The PDK used here is IHP SG13G2 with a modified .lib file: the timing, capacitance and power values were changed, while the .lef, .gds and wire RC files are unchanged. All results below are for the modified .lib, and differ from what the original PDK gives.

--- src/rtl/miner_pkg.sv ---
// Shared constants, channel FSM state type and byte-reverse helper for msg_loader.
// Byte reversal is used only when MSG_LOADER_BYTE_SWAP_EN is defined.
package miner_pkg;

    localparam int WORD_W       = 32;
    localparam int MSG_WORDS    = 19;
    localparam int TARGET_WORDS = 8;

    typedef enum logic [0:0] {
        ST_FILL = 1'b0,
        ST_PEND = 1'b1
    } chan_state_e;

    function automatic logic [WORD_W-1:0] byte_rev(input logic [WORD_W-1:0] w);
        return {w[7:0], w[15:8], w[23:16], w[31:24]};
    endfunction

endpackage

--- src/rtl/word_shift_buf.sv ---
// One loader channel: a left-shifting word buffer with a word count and a FILL/PEND handshake FSM.
module word_shift_buf
    import miner_pkg::*;
#(
    parameter int WORDS = 8,
    parameter int CNT_W = $clog2(WORDS + 1)
) (
    input  logic                      clk,
    input  logic                      n_rst,
    input  logic                      clear_i,
    input  logic                      wr_en_i,
    input  logic [WORD_W-1:0]         wr_data_i,
    input  logic                      ack_i,
    output logic [WORDS*WORD_W-1:0]   data_o,
    output logic [CNT_W-1:0]          count_o,
    output logic                      pend_o,
    output logic                      overrun_o
);

    localparam int BUF_W = WORDS * WORD_W;
    localparam logic [CNT_W-1:0] LAST = CNT_W'(WORDS - 1);
    localparam logic [CNT_W-1:0] ONE  = CNT_W'(1);

    chan_state_e        state_q, state_d;
    logic [BUF_W-1:0]   data_q, data_d;
    logic [CNT_W-1:0]   count_q, count_d;
    logic               ovr_q, ovr_d;
    logic [BUF_W-1:0]   shifted;

    // Oldest word drifts toward the MSBs, so word 0 ends up on top once the block is full.
    assign shifted = {data_q[BUF_W-WORD_W-1:0], wr_data_i};

    always_comb begin
        state_d = state_q;
        count_d = count_q;
        data_d  = data_q;
        ovr_d   = 1'b0;
        if (clear_i) begin
            state_d = ST_FILL;
            count_d = '0;
        end else begin
            case (state_q)
                ST_FILL: begin
                    if (wr_en_i) begin
                        data_d  = shifted;
                        count_d = count_q + ONE;
                        if (count_q == LAST) state_d = ST_PEND;
                    end
                end
                ST_PEND: begin
                    if (ack_i) begin
                        // A write landing with the acknowledge starts the next block.
                        state_d = ST_FILL;
                        if (wr_en_i) begin
                            data_d  = shifted;
                            count_d = ONE;
                        end else begin
                            count_d = '0;
                        end
                    end else if (wr_en_i) begin
                        ovr_d = 1'b1;
                    end
                end
                default: state_d = ST_FILL;
            endcase
        end
    end

    always_ff @(posedge clk or negedge n_rst) begin
        if (!n_rst) begin
            state_q <= ST_FILL;
            data_q  <= '0;
            count_q <= '0;
            ovr_q   <= 1'b0;
        end else begin
            state_q <= state_d;
            data_q  <= data_d;
            count_q <= count_d;
            ovr_q   <= ovr_d;
        end
    end

    assign data_o    = data_q;
    assign count_o   = count_q;
    assign pend_o    = (state_q == ST_PEND);
    assign overrun_o = ovr_q;

endmodule

--- src/rtl/msg_loader.sv ---
// Host-to-controller loader for a 19-word message block and an 8-word target.
// Define MSG_LOADER_BYTE_SWAP_EN to byte-reverse every host word before storage.
module msg_loader
    import miner_pkg::*;
(
    input  logic                          clk,
    input  logic                          n_rst,
    input  logic                          wr_en,
    input  logic                          wr_sel,
    input  logic [WORD_W-1:0]             wr_data,
    input  logic                          clear,
    input  logic                          loadMsg,
    input  logic                          loadTarget,
    output logic                          newMsg,
    output logic                          newTarget,
    output logic [MSG_WORDS*WORD_W-1:0]   msg_block,
    output logic [TARGET_WORDS*WORD_W-1:0] target,
    output logic [4:0]                    msg_count,
    output logic [3:0]                    target_count,
    output logic                          overrun
);

    logic [WORD_W-1:0] word_in;
    logic              msg_ovr, tgt_ovr;

`ifdef MSG_LOADER_BYTE_SWAP_EN
    assign word_in = byte_rev(wr_data);
`else
    assign word_in = wr_data;
`endif

    word_shift_buf #(
        .WORDS (MSG_WORDS),
        .CNT_W (5)
    ) u_msg (
        .clk       (clk),
        .n_rst     (n_rst),
        .clear_i   (clear),
        .wr_en_i   (wr_en && !wr_sel),
        .wr_data_i (word_in),
        .ack_i     (loadMsg),
        .data_o    (msg_block),
        .count_o   (msg_count),
        .pend_o    (newMsg),
        .overrun_o (msg_ovr)
    );

    word_shift_buf #(
        .WORDS (TARGET_WORDS),
        .CNT_W (4)
    ) u_tgt (
        .clk       (clk),
        .n_rst     (n_rst),
        .clear_i   (clear),
        .wr_en_i   (wr_en && wr_sel),
        .wr_data_i (word_in),
        .ack_i     (loadTarget),
        .data_o    (target),
        .count_o   (target_count),
        .pend_o    (newTarget),
        .overrun_o (tgt_ovr)
    );

    // Only one channel can be written per cycle, so at most one source pulses.
    assign overrun = msg_ovr | tgt_ovr;

endmodule

--- config.mk ---
export PLATFORM = ihp-sg13g2
export DESIGN_NAME = msg_loader
export DESIGN_NICKNAME = d
export VERILOG_FILES = /design/src/rtl/miner_pkg.sv /design/src/rtl/word_shift_buf.sv /design/src/rtl/msg_loader.sv
export SDC_FILE = /design/constraint.sdc
export NUM_CORES = 1
export LEC_CHECK = 0
export BUFFER_PORTS_ARGS = -buffer_cell sg13g2_buf_2
export CAP_MARGIN = 40
export CORE_MARGIN = 25
export CORE_UTILIZATION = 40
export DETAILED_ROUTE_END_ITERATION = 10
export LIB_FILES = /design/modified/sg13g2_stdcell_typ_1p20V_25C.lib
export PLACE_DENSITY = 0.64
export SYNTH_ARGS = -nofsm -noshare
export SYNTH_HDL_FRONTEND = slang
export SYNTH_HIERARCHICAL = 1
export SYNTH_SLANG_ARGS = --single-unit
--- constraint.sdc ---
create_clock -name clk -period 1.4 [get_ports clk]
set_clock_uncertainty 0.15 [all_clocks]
set_input_delay 0.28 -clock clk [delete_from_list [all_inputs] [get_ports clk]]
set_output_delay 0.28 -clock clk [all_outputs]
set_load 0.02 [all_outputs]
--- ihp-sg13g2_excerpts/config.mk ---
# Some lines of ihp-sg13g2/config.mk
# The design's config.mk overrides what is set with ?=.
export DONT_USE_CELLS += \
sg13g2_lgcp_1 \
sg13g2_sighold \
sg13g2_slgcp_1 \
sg13g2_dfrbp_2
export CORE_MARGIN ?= 17.5
export PLACE_DENSITY ?= 0.65
export MIN_ROUTING_LAYER    ?= Metal2
export MAX_ROUTING_LAYER    ?= Metal5
--- ihp-sg13g2_excerpts/tech.lef ---
# Some lines of ihp-sg13g2/lef/sg13g2_tech.lef
LAYER Metal1
  TYPE ROUTING ;
  DIRECTION HORIZONTAL ;
  PITCH 0.42 ;
  WIDTH 0.16 ;
END Metal1
LAYER Metal2
  TYPE ROUTING ;
  DIRECTION VERTICAL ;
  PITCH 0.48 ;
  WIDTH 0.20 ;
END Metal2
LAYER Metal3
  TYPE ROUTING ;
  DIRECTION HORIZONTAL ;
  PITCH 0.42 ;
  WIDTH 0.20 ;
END Metal3
LAYER Metal4
  TYPE ROUTING ;
  DIRECTION VERTICAL ;
  PITCH 0.48 ;
  WIDTH 0.20 ;
END Metal4
LAYER Metal5
  TYPE ROUTING ;
  DIRECTION HORIZONTAL ;
  PITCH 0.42 ;
  WIDTH 0.20 ;
END Metal5
# Some lines of ihp-sg13g2/lef/sg13g2_stdcell.lef
SITE CoreSite
  CLASS CORE ;
  SIZE 0.48 BY 3.78 ;
END CoreSite
--- ihp-sg13g2_excerpts/setRC.tcl ---
# Some lines of ihp-sg13g2/setRC.tcl
# kohm/um and pF/um, for estimates until the routed wires are extracted.
set_layer_rc -layer Metal2 -resistance 2.53519E-03 -capacitance 1.69121E-04
set_layer_rc -layer Metal3 -resistance 1.54329E-03 -capacitance 1.82832E-04
set_layer_rc -layer Metal4 -resistance 6.31424E-04 -capacitance 1.66454E-04
set_layer_rc -layer Metal5 -resistance 6.84051E-04 -capacitance 8.57431E-05
set_wire_rc -signal -resistance 2.07259E-03 -capacitance 1.73072E-04
set_wire_rc -clock -resistance 2.48603E-03 -capacitance 1.44812E-04
--- ihp-sg13g2_excerpts/modified/cells.lib ---
/* modified .lib (not the original values) */
/* Excerpt of the modified library that the flow read. Cells: for some kinds of gate, the type with
   the most total area after synthesis of the first run. Some cells of the worst setup path after
   layout of the first run are included. Delay tables are given for some arcs of that path, cut to
   the rows and columns near its slews and loads. Of an arc's conditions, only those that set its
   delay on the path are kept. The other tables are samples, cut to their first index points.
   Everything else is left out. */
/* /design/modified/sg13g2_stdcell_typ_1p20V_25C.lib (modified) */
library (sg13g2_stdcell_typ_1p20V_25C) {
  delay_model : table_lookup;
  capacitive_load_unit (1,pf);
  leakage_power_unit : "1pW";
  time_unit : "1ns";
  voltage_unit : "1V";
  nom_voltage : 1.2;
  power_lut_template (POWER_7x7ds1) {
    variable_1 : input_transition_time;
    variable_2 : total_output_net_capacitance;
  }
  lu_table_template (TIMING_DELAY_7x7ds1) {
    variable_1 : input_net_transition;
    variable_2 : total_output_net_capacitance;
  }
  power_lut_template (passive_POWER_7x1ds1) {
    variable_1 : input_transition_time;
  }
  cell (sg13g2_a21oi_1) {
    area : 9.072;
    cell_leakage_power : 105.319;
    pin (Y) {
      direction : "output";
      function : "!((A1*A2)+B1)";
      timing () {
        related_pin : "A1";
        timing_sense : negative_unate;
        timing_type : combinational;
        cell_rise (TIMING_DELAY_7x7ds1) {
          index_1 ("0.0186, 0.0966, 0.174");
          index_2 ("0.001, 0.0234, 0.039");
          values ( \
            "0.0567613, 0.216231, 0.325171", \
            "0.0879038, 0.255506, 0.364959", \
            "0.104951, 0.288527, 0.399373" \
          );
        }
      }
    }
    pin (A1) {
      direction : "input";
      capacitance : 0.00325503;
    }
    pin (A2) {
      direction : "input";
      capacitance : 0.00329345;
    }
    pin (B1) {
      direction : "input";
      capacitance : 0.00310855;
    }
  }
  cell (sg13g2_and2_1) {
    area : 9.072;
    cell_leakage_power : 86.6943;
    pin (X) {
      direction : "output";
      function : "(A*B)";
    }
    pin (A) {
      direction : "input";
      capacitance : 0.00216118;
    }
    pin (B) {
      direction : "input";
      capacitance : 0.0021557;
    }
  }
  cell (sg13g2_and2_2) {
    area : 10.8864;
    pin (X) {
      direction : "output";
      function : "(A*B)";
      timing () {
        related_pin : "B";
        timing_sense : positive_unate;
        timing_type : combinational;
        cell_rise (TIMING_DELAY_7x7ds1) {
          index_1 ("0.0186, 0.0966");
          index_2 ("0.001, 0.0468, 0.078");
          values ( \
            "0.152032, 0.289024, 0.366513", \
            "0.211175, 0.349409, 0.426994" \
          );
        }
      }
    }
    pin (A) {
      direction : "input";
      capacitance : 0.00215784;
    }
    pin (B) {
      direction : "input";
      capacitance : 0.00217024;
    }
  }
  cell (sg13g2_buf_1) {
    area : 7.2576;
    pin (X) {
      direction : "output";
      function : "A";
      timing () {
        related_pin : "A";
        timing_sense : positive_unate;
        timing_type : combinational;
        cell_rise (TIMING_DELAY_7x7ds1) {
          index_1 ("0.0966, 0.174, 0.3294");
          index_2 ("0.001, 0.0234");
          values ( \
            "0.0854635, 0.153705", \
            "0.106902, 0.175902", \
            "0.136895, 0.208785" \
          );
        }
      }
    }
    pin (A) {
      direction : "input";
      capacitance : 0.00172018;
    }
  }
  cell (sg13g2_buf_16) {
    area : 45.36;
    cell_leakage_power : 775.818;
    pin (X) {
      direction : "output";
      function : "A";
      internal_power () {
        related_pin : "A";
        rise_power (POWER_7x7ds1) {
          index_1 ("0.0186, 0.0966, 0.174");
          index_2 ("0.001, 0.3744");
          values ( \
            "0.0549356, 0.0611342", \
            "0.0540718, 0.0583741", \
            "0.0549518, 0.0574313" \
          );
        }
      }
    }
    pin (A) {
      direction : "input";
      capacitance : 0.0129579;
    }
  }
  cell (sg13g2_dfrbpq_1) {
    area : 48.9888;
    cell_leakage_power : 255.258;
    pin (Q) {
      direction : "output";
      function : "IQ";
      timing () {
        related_pin : "CLK";
        timing_sense : non_unate;
        timing_type : rising_edge;
        cell_rise (TIMING_DELAY_7x7ds1) {
          index_1 ("0.0186, 0.0966");
          index_2 ("0.001, 0.0234");
          values ( \
            "0.201642, 0.285807", \
            "0.250109, 0.335016" \
          );
        }
      }
    }
    pin (CLK) {
      direction : "input";
      capacitance : 0.00238192;
      internal_power () {
        rise_power (passive_POWER_7x1ds1) {
          index_1 ("0.0186, 0.0966, 0.174");
          values ( \
            "0.0058548, 0.00565007, 0.00566406" \
          );
        }
      }
    }
    pin (D) {
      direction : "input";
      capacitance : 0.00122087;
    }
    pin (RESET_B) {
      direction : "input";
      capacitance : 0.00437453;
    }
    ff (IQ,IQN) {
      clear : "RESET_B'";
      clocked_on : "CLK";
      next_state : "D";
    }
  }
  cell (sg13g2_inv_1) {
    area : 5.4432;
    cell_leakage_power : 52.9227;
    pin (Y) {
      direction : "output";
      function : "!(A)";
      timing () {
        related_pin : "A";
        timing_sense : negative_unate;
        timing_type : combinational;
        cell_rise (TIMING_DELAY_7x7ds1) {
          index_1 ("0.0186, 0.0966");
          index_2 ("0.001, 0.0234, 0.039");
          values ( \
            "0.0213873, 0.0882928, 0.133262", \
            "0.0414267, 0.132474, 0.179236" \
          );
        }
      }
    }
    pin (A) {
      direction : "input";
      capacitance : 0.00226529;
    }
  }
  cell (sg13g2_mux2_1) {
    area : 18.144;
    cell_leakage_power : 209.388;
    pin (X) {
      direction : "output";
      function : "(!S*A0)+(S*A1)";
      timing () {
        related_pin : "S";
        timing_sense : negative_unate;
        timing_type : combinational;
        when : "(A0 * !A1)";
        cell_fall (TIMING_DELAY_7x7ds1) {
          index_1 ("0.0966, 0.174");
          index_2 ("0.001, 0.0234");
          values ( \
            "0.187471, 0.259417", \
            "0.21066, 0.282477" \
          );
        }
      }
      internal_power () {
        related_pin : "S";
        rise_power (POWER_7x7ds1) {
          index_1 ("0.0186, 0.0966, 0.174");
          index_2 ("0.001, 0.0234, 0.039");
          values ( \
            "0.00481069, 0.00501241, 0.00502698", \
            "0.00476228, 0.00495377, 0.00498472", \
            "0.00474574, 0.00489971, 0.00493235" \
          );
        }
      }
    }
    pin (A0) {
      direction : "input";
      capacitance : 0.00230786;
    }
    pin (A1) {
      direction : "input";
      capacitance : 0.00239423;
    }
    pin (S) {
      direction : "input";
      capacitance : 0.00419176;
    }
  }
  cell (sg13g2_nand2b_1) {
    area : 9.072;
    cell_leakage_power : 105.467;
    pin (Y) {
      direction : "output";
      function : "!(!A_N*B)";
      timing () {
        related_pin : "B";
        timing_sense : negative_unate;
        timing_type : combinational;
        cell_fall (TIMING_DELAY_7x7ds1) {
          index_1 ("0.0186, 0.0966");
          index_2 ("0.001, 0.0234, 0.039");
          values ( \
            "0.0609472, 0.213335, 0.316304", \
            "0.0984823, 0.270425, 0.374884" \
          );
        }
      }
    }
    pin (A_N) {
      direction : "input";
      capacitance : 0.00181617;
    }
    pin (B) {
      direction : "input";
      capacitance : 0.00245055;
    }
  }
  cell (sg13g2_nor2_1) {
    area : 7.2576;
    cell_leakage_power : 67.168;
    pin (Y) {
      direction : "output";
      function : "!(A+B)";
    }
    pin (A) {
      direction : "input";
      capacitance : 0.00212848;
    }
    pin (B) {
      direction : "input";
      capacitance : 0.00204334;
    }
  }
  cell (sg13g2_nor2_2) {
    area : 10.8864;
    pin (Y) {
      direction : "output";
      function : "!(A+B)";
      timing () {
        related_pin : "B";
        timing_sense : negative_unate;
        timing_type : combinational;
        cell_rise (TIMING_DELAY_7x7ds1) {
          index_1 ("0.0186, 0.0966");
          index_2 ("0.039, 0.0648");
          values ( \
            "0.146425, 0.221959", \
            "0.181724, 0.257787" \
          );
        }
      }
    }
    pin (A) {
      direction : "input";
      capacitance : 0.00406232;
    }
    pin (B) {
      direction : "input";
      capacitance : 0.00392302;
    }
  }
  cell (sg13g2_o21ai_1) {
    area : 9.072;
    cell_leakage_power : 94.98;
    pin (Y) {
      direction : "output";
      function : "!((A1+A2)*B1)";
      timing () {
        related_pin : "A1";
        timing_sense : negative_unate;
        timing_type : combinational;
        cell_rise (TIMING_DELAY_7x7ds1) {
          index_1 ("0.0186, 0.0966");
          index_2 ("0.001, 0.0234, 0.039");
          values ( \
            "0.103604, 0.346622, 0.513025", \
            "0.14779, 0.39685, 0.563692" \
          );
        }
      }
    }
    pin (A1) {
      direction : "input";
      capacitance : 0.00296696;
    }
    pin (A2) {
      direction : "input";
      capacitance : 0.00293973;
    }
    pin (B1) {
      direction : "input";
      capacitance : 0.00282447;
    }
  }
  cell (sg13g2_or4_1) {
    area : 14.5152;
    cell_leakage_power : 67.0189;
    pin (X) {
      direction : "output";
      function : "(A+B+C+D)";
      timing () {
        related_pin : "A";
        timing_sense : positive_unate;
        timing_type : combinational;
        cell_rise (TIMING_DELAY_7x7ds1) {
          index_1 ("0.0186, 0.0966");
          index_2 ("0.001, 0.0234");
          values ( \
            "0.118888, 0.241456", \
            "0.194709, 0.317008" \
          );
        }
      }
    }
    pin (A) {
      direction : "input";
      capacitance : 0.00212204;
    }
    pin (B) {
      direction : "input";
      capacitance : 0.00204766;
    }
    pin (C) {
      direction : "input";
      capacitance : 0.0020208;
    }
    pin (D) {
      direction : "input";
      capacitance : 0.00195348;
    }
  }
  cell (sg13g2_xnor2_1) {
    area : 14.5152;
    cell_leakage_power : 79.8545;
    pin (Y) {
      direction : "output";
      function : "!(A^B)";
      timing () {
        related_pin : "A";
        timing_sense : non_unate;
        timing_type : combinational;
        cell_rise (TIMING_DELAY_7x7ds1) {
          index_1 ("0.0186, 0.0966, 0.174");
          index_2 ("0.001, 0.0234, 0.039");
          values ( \
            "0.0571159, 0.195736, 0.290164", \
            "0.0860347, 0.229512, 0.324323", \
            "0.104, 0.258685, 0.354315" \
          );
        }
      }
    }
    pin (A) {
      direction : "input";
      capacitance : 0.00584666;
    }
    pin (B) {
      direction : "input";
      capacitance : 0.00529184;
    }
  }
}
(results with the modified .lib)
; ---- After elaboration in Yosys (flattened, before gate mapping)
; Cells that the tools add are included.
[word_totals]
regBits = 877
input_bits = 39
word_cells = 63
[op_classes]
add_sub_neg = 2
n_eq_ne = 8
n_mux = 34
bitwise = 4
reduce_logical = 7
[ops]
columns = op, n
row1 = two-way mux 608 bit, 2
row2 = one-hot mux 608 bit (2 select lines), 1
row3 = two-way mux 256 bit, 2
row4 = one-hot mux 256 bit (2 select lines), 1
row5 = two-way mux 1 bit, 18
row6 = two-way mux 5 bit, 3
row7 = two-way mux 4 bit, 3
row8 = one-hot mux 5 bit (2 select lines), 1
row9 = one-hot mux 4 bit (2 select lines), 1
row10 = AND reduction 2 bit, 4
row11 = "inequality test 3 x 2 -> 1 bit, second input constant", 2
row12 = "inequality test 3 bit, second input constant", 2
row13 = "adder 5 x 1 -> 5 bit, second input constant", 1
row14 = "equality test 5 bit, second input constant", 1
row15 = "adder 4 x 1 -> 4 bit, second input constant", 1
row16 = "equality test 4 x 3 -> 1 bit, second input constant", 1
row17 = "inequality test 2 bit, second input constant", 2
row18 = one-hot mux 1 bit (2 select lines), 2
row19 = NOT 1 bit, 3
row20 = logical AND 1 bit, 2
row21 = logical NOT 1 bit, 1
row22 = OR 1 bit, 1

; ---- Depth between registers and ports, before layout
; Gate-level depths: netlist of the first run.
[depth]
word_depth = 6
ltp_mapped = 8
mapped_depth_nobuf = 4

; ---- Hierarchy
; The synthesis of the first run kept the hierarchy.
[modules_own_cells]
columns = mod, instances, cells_each, area_per_inst_um2, seq_area_each_um2
row1 = word_shift_buf (u_msg), 1, 1331, 44242.3, 30128.1
row2 = word_shift_buf (u_tgt), 1, 580, 19047.6, 12835.1
row3 = msg_loader, 1, 3, 27.2, 0.0

; ---- Worst setup path before layout of the first run
; Ideal clock, no wire load.
[synth_timing]
kind = input-to-reg
startpoint = input port wr_sel
endpoint = register u_tgt.count_q[3], in the netlist u_tgt/count_o[3]
t_arrival_ns = 1.164
setup_slack_ns = -0.081
stages = 5
path_buffers = 1
path_cell_list = and2_1 > buf_16 > nand4_1 > or4_1 > nand3_1
[synth_via]
elab_chain_len = 3
[synth_lines]
columns = item, line_no
row1 = start: declaration, msg_loader.sv:9  ; input logic wr_sel,
row2 = logical AND 1 bit, msg_loader.sv:55  ; .wr_en_i (wr_en && wr_sel),
row3 = inequality test 3 x 2 -> 1 bit (no line), -
row4 = AND reduction 2 bit (no line), -
row5 = end signal: assignment, word_shift_buf.sv:78  ; count_q <= count_d;
row6 = end: declaration, word_shift_buf.sv:26  ; logic [CNT_W-1:0] count_q, count_d;
; No other way between the ends.
; A chain may end at the register's enable or synchronous reset.

; ---- Worst setup path in the final report of the first run
[layout_timing]
startpoint = input port wr_sel
endpoint = register u_tgt.data_q[11], in the netlist u_tgt/data_o[11]
[layout_via]
elab_chain_len = 4
[layout_lines]
columns = item, line_no
row1 = logical AND 1 bit *, msg_loader.sv:55
row2 = two-way mux 256 bit *, -
row3 = two-way mux 256 bit, -
row4 = one-hot mux 256 bit (2 select lines) *, -
row5 = end signal: assignment, word_shift_buf.sv:77  ; data_q <= data_d;
row6 = end: declaration, word_shift_buf.sv:25  ; logic [BUF_W-1:0] data_q, data_d;
; Mark *: on every way between the ends. The rest lies on a longest branch, timed or not. The select of a mux whose other input is x is not followed.

; ---- The excerpt's cells in the synthesized netlist of the first run
[synth_cells_by_type]
columns = cell_type, n, area_um2
row1 = dfrbpq_1, 877, 42963.2
row2 = mux2_1, 866, 15712.7
row3 = buf_16, 73, 3311.3
row4 = a21oi_1, 7, 63.5
row5 = nor2_1, 8, 58.1
row6 = nand2b_1, 5, 45.4
row7 = o21ai_1, 5, 45.4
row8 = or4_1, 2, 29.0
row9 = and2_1, 3, 27.2
row10 = buf_1, 3, 21.8
row11 = inv_1, 4, 21.8
row12 = xnor2_1, 1, 14.5
row13 = nor2_2, 1, 10.9
row14 = types not in the excerpt (15), 59, 992.5
row15 = total, 1914, 63317.1

; ---- Worst setup path after layout of the first run, arc by arc
; Loads are pin plus wire capacitance. Wire resistance can move a delay away from a plain table lookup.
[layout_launch]
kind = input-to-reg
input_arrival_ns = 0.2800
[layout_path_arcs]
columns = cell_type, arc, edge_in_out, input_wire_delay_ns, in_slew_ns, output_load_pF, cell_delay_ns, out_arrival_ns
row1 = buf_2, A to X, rise to rise, 0.0004, 0.0008, 0.0117, 0.0657, 0.3461
row2 = and2_2, B to X, rise to rise, 0.0002, 0.0348, 0.0078, 0.1846, 0.5309
row3 = nand2b_1, B to Y, rise to fall, 0.0001, 0.0607, 0.0072, 0.1260, 0.6569
row4 = nor2_2, B to Y, fall to rise, 0.0001, 0.0917, 0.0468, 0.2011, 0.8580
row5 = buf_1, A to X, rise to rise, 0.0020, 0.2090, 0.0106, 0.1434, 1.0035
row6 = buf_2, A to X, rise to rise, 0.0001, 0.0579, 0.0343, 0.1296, 1.1331
row7 = buf_2, A to X, rise to rise, 0.0012, 0.0820, 0.0502, 0.1666, 1.3009
row8 = mux2_1, S to X, rise to fall, 0.0004, 0.1122, 0.0035, 0.2001, 1.5014
[layout_path_end]
t_arrival_ns = 1.5014
required_time_ns = 1.4457
setup_slack_ns = -0.0558

(results with the modified .lib)
==> results.yml, run 1 <==
outcome:
  outcome: "finished with violations"
  violations: "max-fanout violations, negative setup slack"
placed_design:
  place_hpwl_um: 132000
  gp_congestion: 0.651
  io_buffers: 914
  place_area_um2: 71100
logic_synthesis:
  syn_nets: 1953
  ys_types: 28
  synth.most_common_cell: "dfrbpq_1"
  synth-main-ff-cell: "dfrbpq_1"
  synth.area.top_cells: "dfrbpq_1 68%, mux2_1 25%, buf_16 5.2%, buf_8 1.0%, a21oi_1 0.10%"
  synthCells: 1914
  synth.top_cell.area_share_pct: 67.9
  ys.warnings.count: 5
  synth_comb_area_leader: "multiplexers"
  synth_compound_area_share_pct: 0.238
  ys_seq_area_share_pct: 67.9
  muxShareOfSynthArea_pct: 24.8
  synth_common_cells: "877 x dfrbpq_1, 866 x mux2_1, 73 x buf_16"
  ys_ff_latch: 877
  avgSynthCellArea_um2: 33.1
  synth_xor_area_share_pct: 0.0229
  yosysTopAreaCell: "dfrbpq_1"
  synth_area_um2: 63300
  synthSimpleGateAreaFrac_pct: 0.653
timing:
  hold_viol: 0
  max_slew_margin_pct: 91.4
  fmax_ghz: 0.687
  tightest_slew_ns: 0.217
  period_needed_ns: 1.46
  finalSetupViolations: 90
  setup_ws_ns: -0.0558
  drv_slew: 0
  fin_crit_sh_pct: 104
  rsz0062_at_grt: "yes"
  drv_fanout: 1
cells_and_area:
  stdcell_area_um2: 79900
  drive_gt1_share_pct: 42.5
  nFillCells: 7861
  fin_util_pct: 51.2
  diodes: 0
  syn_to_final_growth_pct: 26.2
  fin_nets: 3376
grt:
  grt_pass1_vias: 22900
  gr-usage-all-layers_pct: 9.91
  antenna_found_initial: 0
  grt_pass1_wl_um: 218000
  grt_max_degree: 17
  overflow: 0
setup_path:
  path_class: "input pin to register"
  worstPathArrival_ns: 1.50
  r2r_cells: 6
  worstSetupEndpointType: "register"
  crit_required_ns: 1.45
  cp-endpoint: "u_tgt/data_o[11]"
  startpoint: "wr_sel"
  timing.rr.end: "u_tgt/data_o[11]"
  r2r-start: "u_tgt/pend_o"
  rrSetupSlack_ns: -0.02
  cp_max_fo: 8
  startpoint_type: "input pin"
floorplan:
  core_area_um2: 156000
  die_w_um: 448
  die_h_um: 448
  initial_core_util_pct: 40.6
  die_area_um2: 201000
  num_rows: 104
  tap_cells: 0
  ios: 915
worst_hold_path:
  hp-start: "clear"
  hold_depth: 3
  hold_path_class: "input pin to register"
power:
  power_density_nw_per_um2: 712
  leakagePower_nw: 3260
  ir_worst_vdd_mv: 8.55
routing:
  drtIter0Drc: 1199
  wl_metal3_um: 78500
  ant_nets: 0
  drt-wirelength-per-cell_um: 48.0
  dr_wl_metal4_um: 2320
  drc_errors: 0
  drtPass1Iterations: 5
  via_per_inst: 6.32
  vias: 21100
  wirelength_um: 160000
  wl_metal2_um: 79300
clock_network:
  clkTransAtPathRegs_ns: 0.03
  cts_buffer_depth: 3
  cts_sinks: 877
  cts_buffers: 127
  clk_latency_ns: 0.35
  cts.htree.levels: 4
  cts_tree: "built"
  root_buffer: "buf_16"
flow_run:
  maxCapViolCount: 0
## cells by family (layout without fill, tap and decap cells)
logic type	count (synthesis)	count (layout)
multiplexers	866	866
XOR/XNOR	1	1
AND/OR/NAND/NOR	43	43
AO/OA/AOI/OAI	15	15
buffers and inverters	112	1537
flip-flops	877	877
## area by class of cell
type,count,area [um2],share of cell area [%]
sequential,877,43200,54.1
multi-input combinational,925,16300,20.4
inverter,4,21.8,0.0273
clock buffer,129,5850,7.32
timing repair buffer,1402,14500,18.2
clock inverter,2,12.7,0.0159
## through the flow
step	worst slack, ns	total power, W	cells	hold slack (ns)	TNS, ns
detailed placement	-0.548	0.0398	3161	0.228	-353.36
floorplan	-0.0617	0.0312	1914	0.255	-10.11
global placement	-0.409	0.0395	3156	0.225	-328.00
CTS	-0.0218	0.0562	3326	0.000214	-0.282
global route	-0.0570	0.0595	3339	0.0664	-0.339
finish	-0.0558	0.0569	3339	0.110	-2.37
## layout by cell type, fill, tap and decap left out, drive strengths merged
master       count
buf           1498
dfrbpq         877
mux2           866
dlygate4sd3     33
nor2             9
a21oi            7
inv              6
nand2b           6
nor2b            6
o21ai            5
nand4            3
nand3b           3
nor3             3
nand3            3
and2             3
or2              2
a221oi           2
nand2            2
or4              2
a21o             1
xnor2            1
or3              1
## worst max-delay path, stage by stage
cell	delay, ns
buf_2	0.07
and2_2	0.18
nand2b_1	0.13
nor2_2	0.20
buf_1	0.14
buf_2	0.13
buf_2	0.17
mux2_1	0.20
## worst min-delay path by stage
stage                              to
finish                   u_msg/pend_o
global route             u_msg/pend_o
CTS                  u_tgt/data_o[29]
detailed placement  u_msg/data_o[605]
global placement    u_msg/data_o[595]
floorplan            u_msg/count_o[0]
## power breakdown
group	internal, W	switching (W)
combinational	0.00510	0.00835
clock	0.0100	0.00622
sequential	0.0229	0.00425
## sequential cells by signal, summed over array words and instances (netlist names)
signal           cells
u_msg/count_o        5
u_msg/data_o       608
u_msg/overrun_o      1
u_msg/pend_o         1
u_tgt/count_o        4
u_tgt/data_o       256
u_tgt/overrun_o      1
u_tgt/pend_o         1
## metal layers
layer / up-vias / GRT usage [%] / share of wire, %
Metal5: - / 0 / 0.019
Metal4: 8 / 0.132 / 1.4
Metal3: 282 / 17.6 / 49
Metal2: 10400 / 22.3 / 50
Metal1: 10400 / - / -
## repair_timing
action | 4_1_cts | 5_1_grt
hold endpoints to repair | 63 | 2
setup endpoints to repair | 672 | 481
pin swaps | 1 | 4
setup buffers | 2 | 12
hold buffers | 32 | 1
resized for setup | 98 | 321
No activity file was read; power rests on OpenSTA's default activity.
==> inputs of run 2 (changes only) <==
- CORE_MARGIN: 25 -> 35
- CORE_UTILIZATION: 40 -> 48
- PLACE_DENSITY: 0.64 -> 0.76
(results with the modified .lib)
==> results.yml, run 2 (synthesis results as in run 1) <==
worst_hold_path:
  hold_path_class: "input pin to register"
  hp-start: "wr_data[27]"
  hold_depth: 2
  min_to: "u_msg/data_o[27]"
placed_design:
  gp_congestion: 0.660
  dp_worst_setup_slack_ns: -0.452
  place_area_um2: 71100
  io_buffers: 914
  place_hpwl_um: 139000
cells_and_area:
  stdcell_area_um2: 79300
  layout_commonest_cell: "buf_2"
  final_cell_mix: "1033 x buf_2, 866 x mux2_1, 841 x dfrbpq_1, 193 x buf_1, 134 x buf_16"
  regArea_um2: 43000
  fin_nets: 3366
  multi_input_area_um2: 16300
  diodes: 0
  drive_gt1_share_pct: 40.3
  nFillCells: 5704
  syn_to_final_growth_pct: 25.2
  largest_register_ffs: 608
grt:
  antenna_found_initial: 0
  overflow: 0
  grt_pass1_wl_um: 228000
  grt_pass1_vias: 23100
  grt_max_degree: 17
  gr-usage-all-layers_pct: 11.1
floorplan:
  die_area_um2: 188000
  initial_core_util_pct: 48.6
  ios: 915
  num_rows: 95
  core_area_um2: 130000
  tap_cells: 0
  die_w_um: 433
  die_h_um: 433
timing:
  hold_viol: 0
  setup_ws_ns: -0.0266
  max_slew_margin_pct: 90.0
  drv_fanout: 1
  hold_slack_ns: 0.0790
  drv_slew: 0
  fin_crit_sh_pct: 102
  finalSetupViolations: 18
  fmax_ghz: 0.701
  setup_tns_ns: -0.132
  tightest_slew_ns: 0.250
  period_needed_ns: 1.43
  rsz0062_at_grt: "yes"
clock_network:
  cts_buffer_depth: 3
  cts_sinks: 877
  cts.htree.levels: 4
  clk_latency_ns: 0.34
  clkTransAtPathRegs_ns: 0.02
  cts_tree: "built"
  root_buffer: "buf_16"
  cts_buffers: 127
setup_path:
  r2r_cells: 7
  worstSetupEndpointType: "register"
  crit_path_cell_trace: "buf_2 > and2_2 > nand2b_1 > nor2_2 > buf_2 > buf_8 > buf_2 > buf_2 > mux2_1"
  r2r-start: "u_tgt/pend_o"
  crit_path_frequent_cell: "buf_2"
  path_class: "input pin to register"
  rrSetupSlack_ns: -0.01
  slowest_stage: "mux2_1"
  path_delay_family: "buffers and inverters"
  worstPathArrival_ns: 1.45
  cp.buffers_inverters: 5
  crit_required_ns: 1.43
  crit_path_max_incr_delay_ns: 0.19
  startpoint_type: "input pin"
  cp_max_fo: 7
  timing.rr.end: "u_tgt/data_o[247]"
routing:
  ant_nets: 0
  drt-wirelength-per-cell_um: 50.4
  dr_wl_metal4_um: 3720
  wirelength_um: 168000
  drtIter0Drc: 1305
  via_per_inst: 6.52
  wl_metal2_um: 81000
  vias: 21700
  drc_errors: 0
  drtPass1Iterations: 5
  wl_metal3_um: 82700
power:
  ir_worst_vdd_mv: 7.21
  power_density_nw_per_um2: 711
  power_w: 0.0564
  power_frac_seq_pct: 47.6
  pwr-share-comb_pct: 23.7
  switching_share_pct: 33.8
  leakagePower_nw: 2340
  switchingPower_w: 0.0190
  p_int_w: 0.0374
  pwr-share-clk_pct: 28.7
outcome:
  violations: "max-fanout violations, negative setup slack"
  outcome: "finished with violations"
flow_run:
  maxCapViolCount: 0
[run 2: cell count changes in the layout (fill, tap and decap cells not counted), sizes merged]
cell | before | now
dlygate4sd3 | 33 | 32
buf | 1498 | 1490
inv | 6 | 4
[run 2: what timing repair did]
item                       CTS  global route
setup endpoints to repair  557           314
hold endpoints to repair    54             6
hold buffers                27             5
setup buffers                3             8
resized for setup          201            95
pin swaps                    1             4
[run 2: final cells by class]
class,count,share of cell area [%]
clock buffer,130,7.41
inverter,4,0.0275
multi-input combinational,925,20.6
sequential,877,54.3
timing repair buffer,1392,17.7
[run 2: how the worst max path moves through the flow]
stage / startpoint / to / slack (ns) / depth (start not counted)
after floorplan: wr_sel / u_tgt/count_o[3] / -0.06 / 5
after global routing: u_msg/overrun_o / overrun / -0.13 / 2
after detailed placement: wr_en / u_msg/data_o[597] / -0.45 / 9
after CTS: u_tgt/overrun_o / overrun / -0.04 / 2
final: wr_sel / u_tgt/data_o[247] / -0.03 / 9
after global placement: wr_en / u_msg/data_o[597] / -0.44 / 9
[run 2: worst reg2reg max path, delay by kind of cell, from the launching register on]
family,cells,stage delay (ns)
buffers and inverters,4,0.47
flip-flops,1,0.24
multiplexers,1,0.20
AND/OR/NAND/NOR,2,0.19
[run 2: power groups by stage]
stage	Clock [W]	Sequential [W]	Combinational (W)
6_report	0.0162	0.0268	0.0134
5_1_grt	0.0171	0.0275	0.0141
4_1_cts	0.0163	0.0268	0.0134
3_5_place_dp	0	0.0269	0.0132
3_3_place_gp	0	0.0266	0.0130
2_1_floorplan	0	0.0287	0.00245
[run 2: routing by layer]
layer / vias to the layer above / track usage, % / share of wire (%)
Metal5: - / 0.0554 / 0.14
Metal4: 8 / 0.302 / 2.2
Metal3: 475 / 19.8 / 49
Metal2: 10800 / 24.6 / 48
Metal1: 10400 / - / -
[run 2: metrics by stage]
step / cells / utilization [%]
2_1_floorplan: 1914 / -
3_3_place_gp: 3157 / 54.5
3_5_place_dp: 3158 / 54.5
4_1_cts: 3315 / 60.4
5_1_grt: 3328 / 60.8
6_report: 3328 / 60.8
==> inputs of run 3 (changes only) <==
==> constraint.sdc (replaced) <==
create_clock -name clk -period 1.4 [get_ports clk]
set_clock_uncertainty 0.15 [all_clocks]
set_input_delay 0.14 -clock clk [delete_from_list [all_inputs] [get_ports clk]]
set_output_delay 0.14 -clock clk [all_outputs]
set_load 0.02 [all_outputs]
(results with the modified .lib)
==> results.yml, run 3 (synthesis results as in run 1) <==
worst_hold_path:
  hp-start: "wr_en"
  hold_path_class: "input pin to register"
  min_to: "u_tgt/overrun_o"
  hold_depth: 5
clock_network:
  cts_tree: "built"
  cts_sinks: 877
  clkTransAtPathRegs_ns: 0.03
  cts_buffers: 127
  cts.htree.levels: 4
  clk_latency_ns: 0.36
  cts_buffer_depth: 3
  root_buffer: "buf_16"
power:
  ir_worst_vdd_mv: 12.8
  power_w: 0.0568
  power_density_nw_per_um2: 690
  leakagePower_nw: 2300
cells_and_area:
  fin_util_pct: 63.2
  layout_commonest_cell: "buf_2"
  syn_to_final_growth_pct: 30.0
  stdcell_count: 3384
  diodes: 0
  final_cell_mix: "1028 x buf_2, 875 x dfrbpq_1, 866 x mux2_1, 204 x buf_16, 197 x buf_1"
  largest_register_ffs: 608
  drive_gt1_share_pct: 39.8
  fin_nets: 3421
routing:
  drt-wirelength-per-cell_um: 51.2
  wirelength_um: 173000
  ant_nets: 0
  drtPass1Iterations: 5
  via_per_inst: 6.55
  drtIter0Drc: 1317
  vias: 22200
  drc_errors: 0
placed_design:
  gp_congestion: 0.667
  dp_cells: 3181
  io_buffers: 914
  place_hpwl_um: 140000
flow_run:
  maxCapViolCount: 0
floorplan:
  ios: 915
  core_area_um2: 130000
  die_w_um: 433
  tap_cells: 0
  num_rows: 95
  die_area_um2: 188000
  die_h_um: 433
  initial_core_util_pct: 48.6
grt:
  grt_pass1_vias: 23200
  grt_pass1_wl_um: 230000
  overflow: 0
  gr-usage-all-layers_pct: 11.2
  grt_max_degree: 17
  antenna_found_initial: 0
setup_path:
  worstPathArrival_ns: 1.43
  crit_required_ns: 1.39
  crit_path_frequent_cell: "dlygate4sd3_1"
  cp.buffers_inverters: 5
  r2r-start: "u_msg/pend_o"
  slowest_stage: "dlygate4sd3_1"
  rrSetupSlack_ns: -0.04
  startpoint_type: "input pin"
  cp_max_fo: 3
  r2r_cells: 7
  path_class: "input pin to register"
  worstSetupEndpointType: "register"
  timing.rr.end: "u_msg/data_o[47]"
  crit_path_max_incr_delay_ns: 0.42
  path_delay_family: "buffers and inverters"
  crit_path_cell_trace: "buf_2 > dlygate4sd3_1 > buf_1 > dlygate4sd3_1 > inv_1 > o21ai_1 > a221oi_1"
outcome:
  violations: "max-fanout violations, negative setup slack"
  outcome: "finished with violations"
timing:
  fin_crit_sh_pct: 103
  finalSetupViolations: 97
  drv_fanout: 1
  drv_slew: 0
  hold_viol: 0
  rsz0062_at_grt: "yes"
  max_slew_margin_pct: 89.6
  tightest_slew_ns: 0.261
  period_needed_ns: 1.45
  setup_ws_ns: -0.0461
  fmax_ghz: 0.692
## run 3: changes by cell type in the layout (fill, tap and decap cells not counted), moves of 5 or more
cell / delta
dlygate4sd3_1: +9
dfrbpq_2: -34
buf_16: +70
buf_8: +12
buf_2: -5
dfrbpq_1: +34
buf_4: -36
## run 3: power by group
group          total [W]  internal (W)  switching (W)
clock             0.0163        0.0100        0.00624
sequential        0.0268        0.0228        0.00399
combinational     0.0138       0.00466        0.00910
total             0.0568        0.0375         0.0193
## run 3: tightest hold or removal path, cell delays in order
cell and delay (ns):
buf_2 0.06, and2_1 0.13, nand2b_1 0.12, buf_1 0.09
nor2_1 0.03
## run 3: worst max path at each step
stage	startpoint	end	slack (ns)	cells after the start
finish	clear	u_msg/count_o[0]	-0.05	7
global route	u_msg/pend_o	u_msg/data_o[578]	-0.13	7
CTS	u_msg/pend_o	u_msg/data_o[229]	-0.02	6
detailed placement	wr_en	u_msg/data_o[84]	-0.39	9
global placement	wr_en	u_msg/data_o[56]	-0.32	8
floorplan	u_msg/pend_o	u_msg/data_o[172]	0.05	8
## run 3: layout make-up
cell class	count	area (um2)
Clock inverter	2	12.7
Timing Repair Buffer	1447	17100
Sequential cell	877	43000
Fill cell	5399	48000
Clock buffer	129	5850
Multi-Input combinational cell	925	16300
Inverter	4	21.8
## run 3: what timing repair did
item / 4_1_cts / 5_1_grt
setup endpoints to repair: 703 / 568
setup buffers: 1 / 34
pin swaps: 0 / 3
hold buffers: 40 / 1
resized for setup: 211 / 251
endpoints found under the hold margin: 74 / 1
## run 3: metrics by stage
stage / worst slack (ns) / area (um2) / hold WS, ns / TNS [ns]
floorplan: 0.0450 / 63300 / 0.115 / 0
global placement: -0.320 / 71200 / 0.219 / -176.26
detailed placement: -0.394 / 71200 / 0.218 / -193.66
CTS: -0.0213 / 79100 / 0.00118 / -0.149
global route: -0.134 / 82300 / 0.0137 / -28.81
finish: -0.0461 / 82300 / 0.122 / -1.59
## run 3: metal layers
layer	global-route usage (%)	routed length, um	up-vias	part of all wire, %
Metal1	-	-	10500	-
Metal2	25.0	84400	11100	49
Metal3	20.0	84600	502	49
Metal4	0.254	4410	4	2.5
Metal5	0	9	-	0.0052
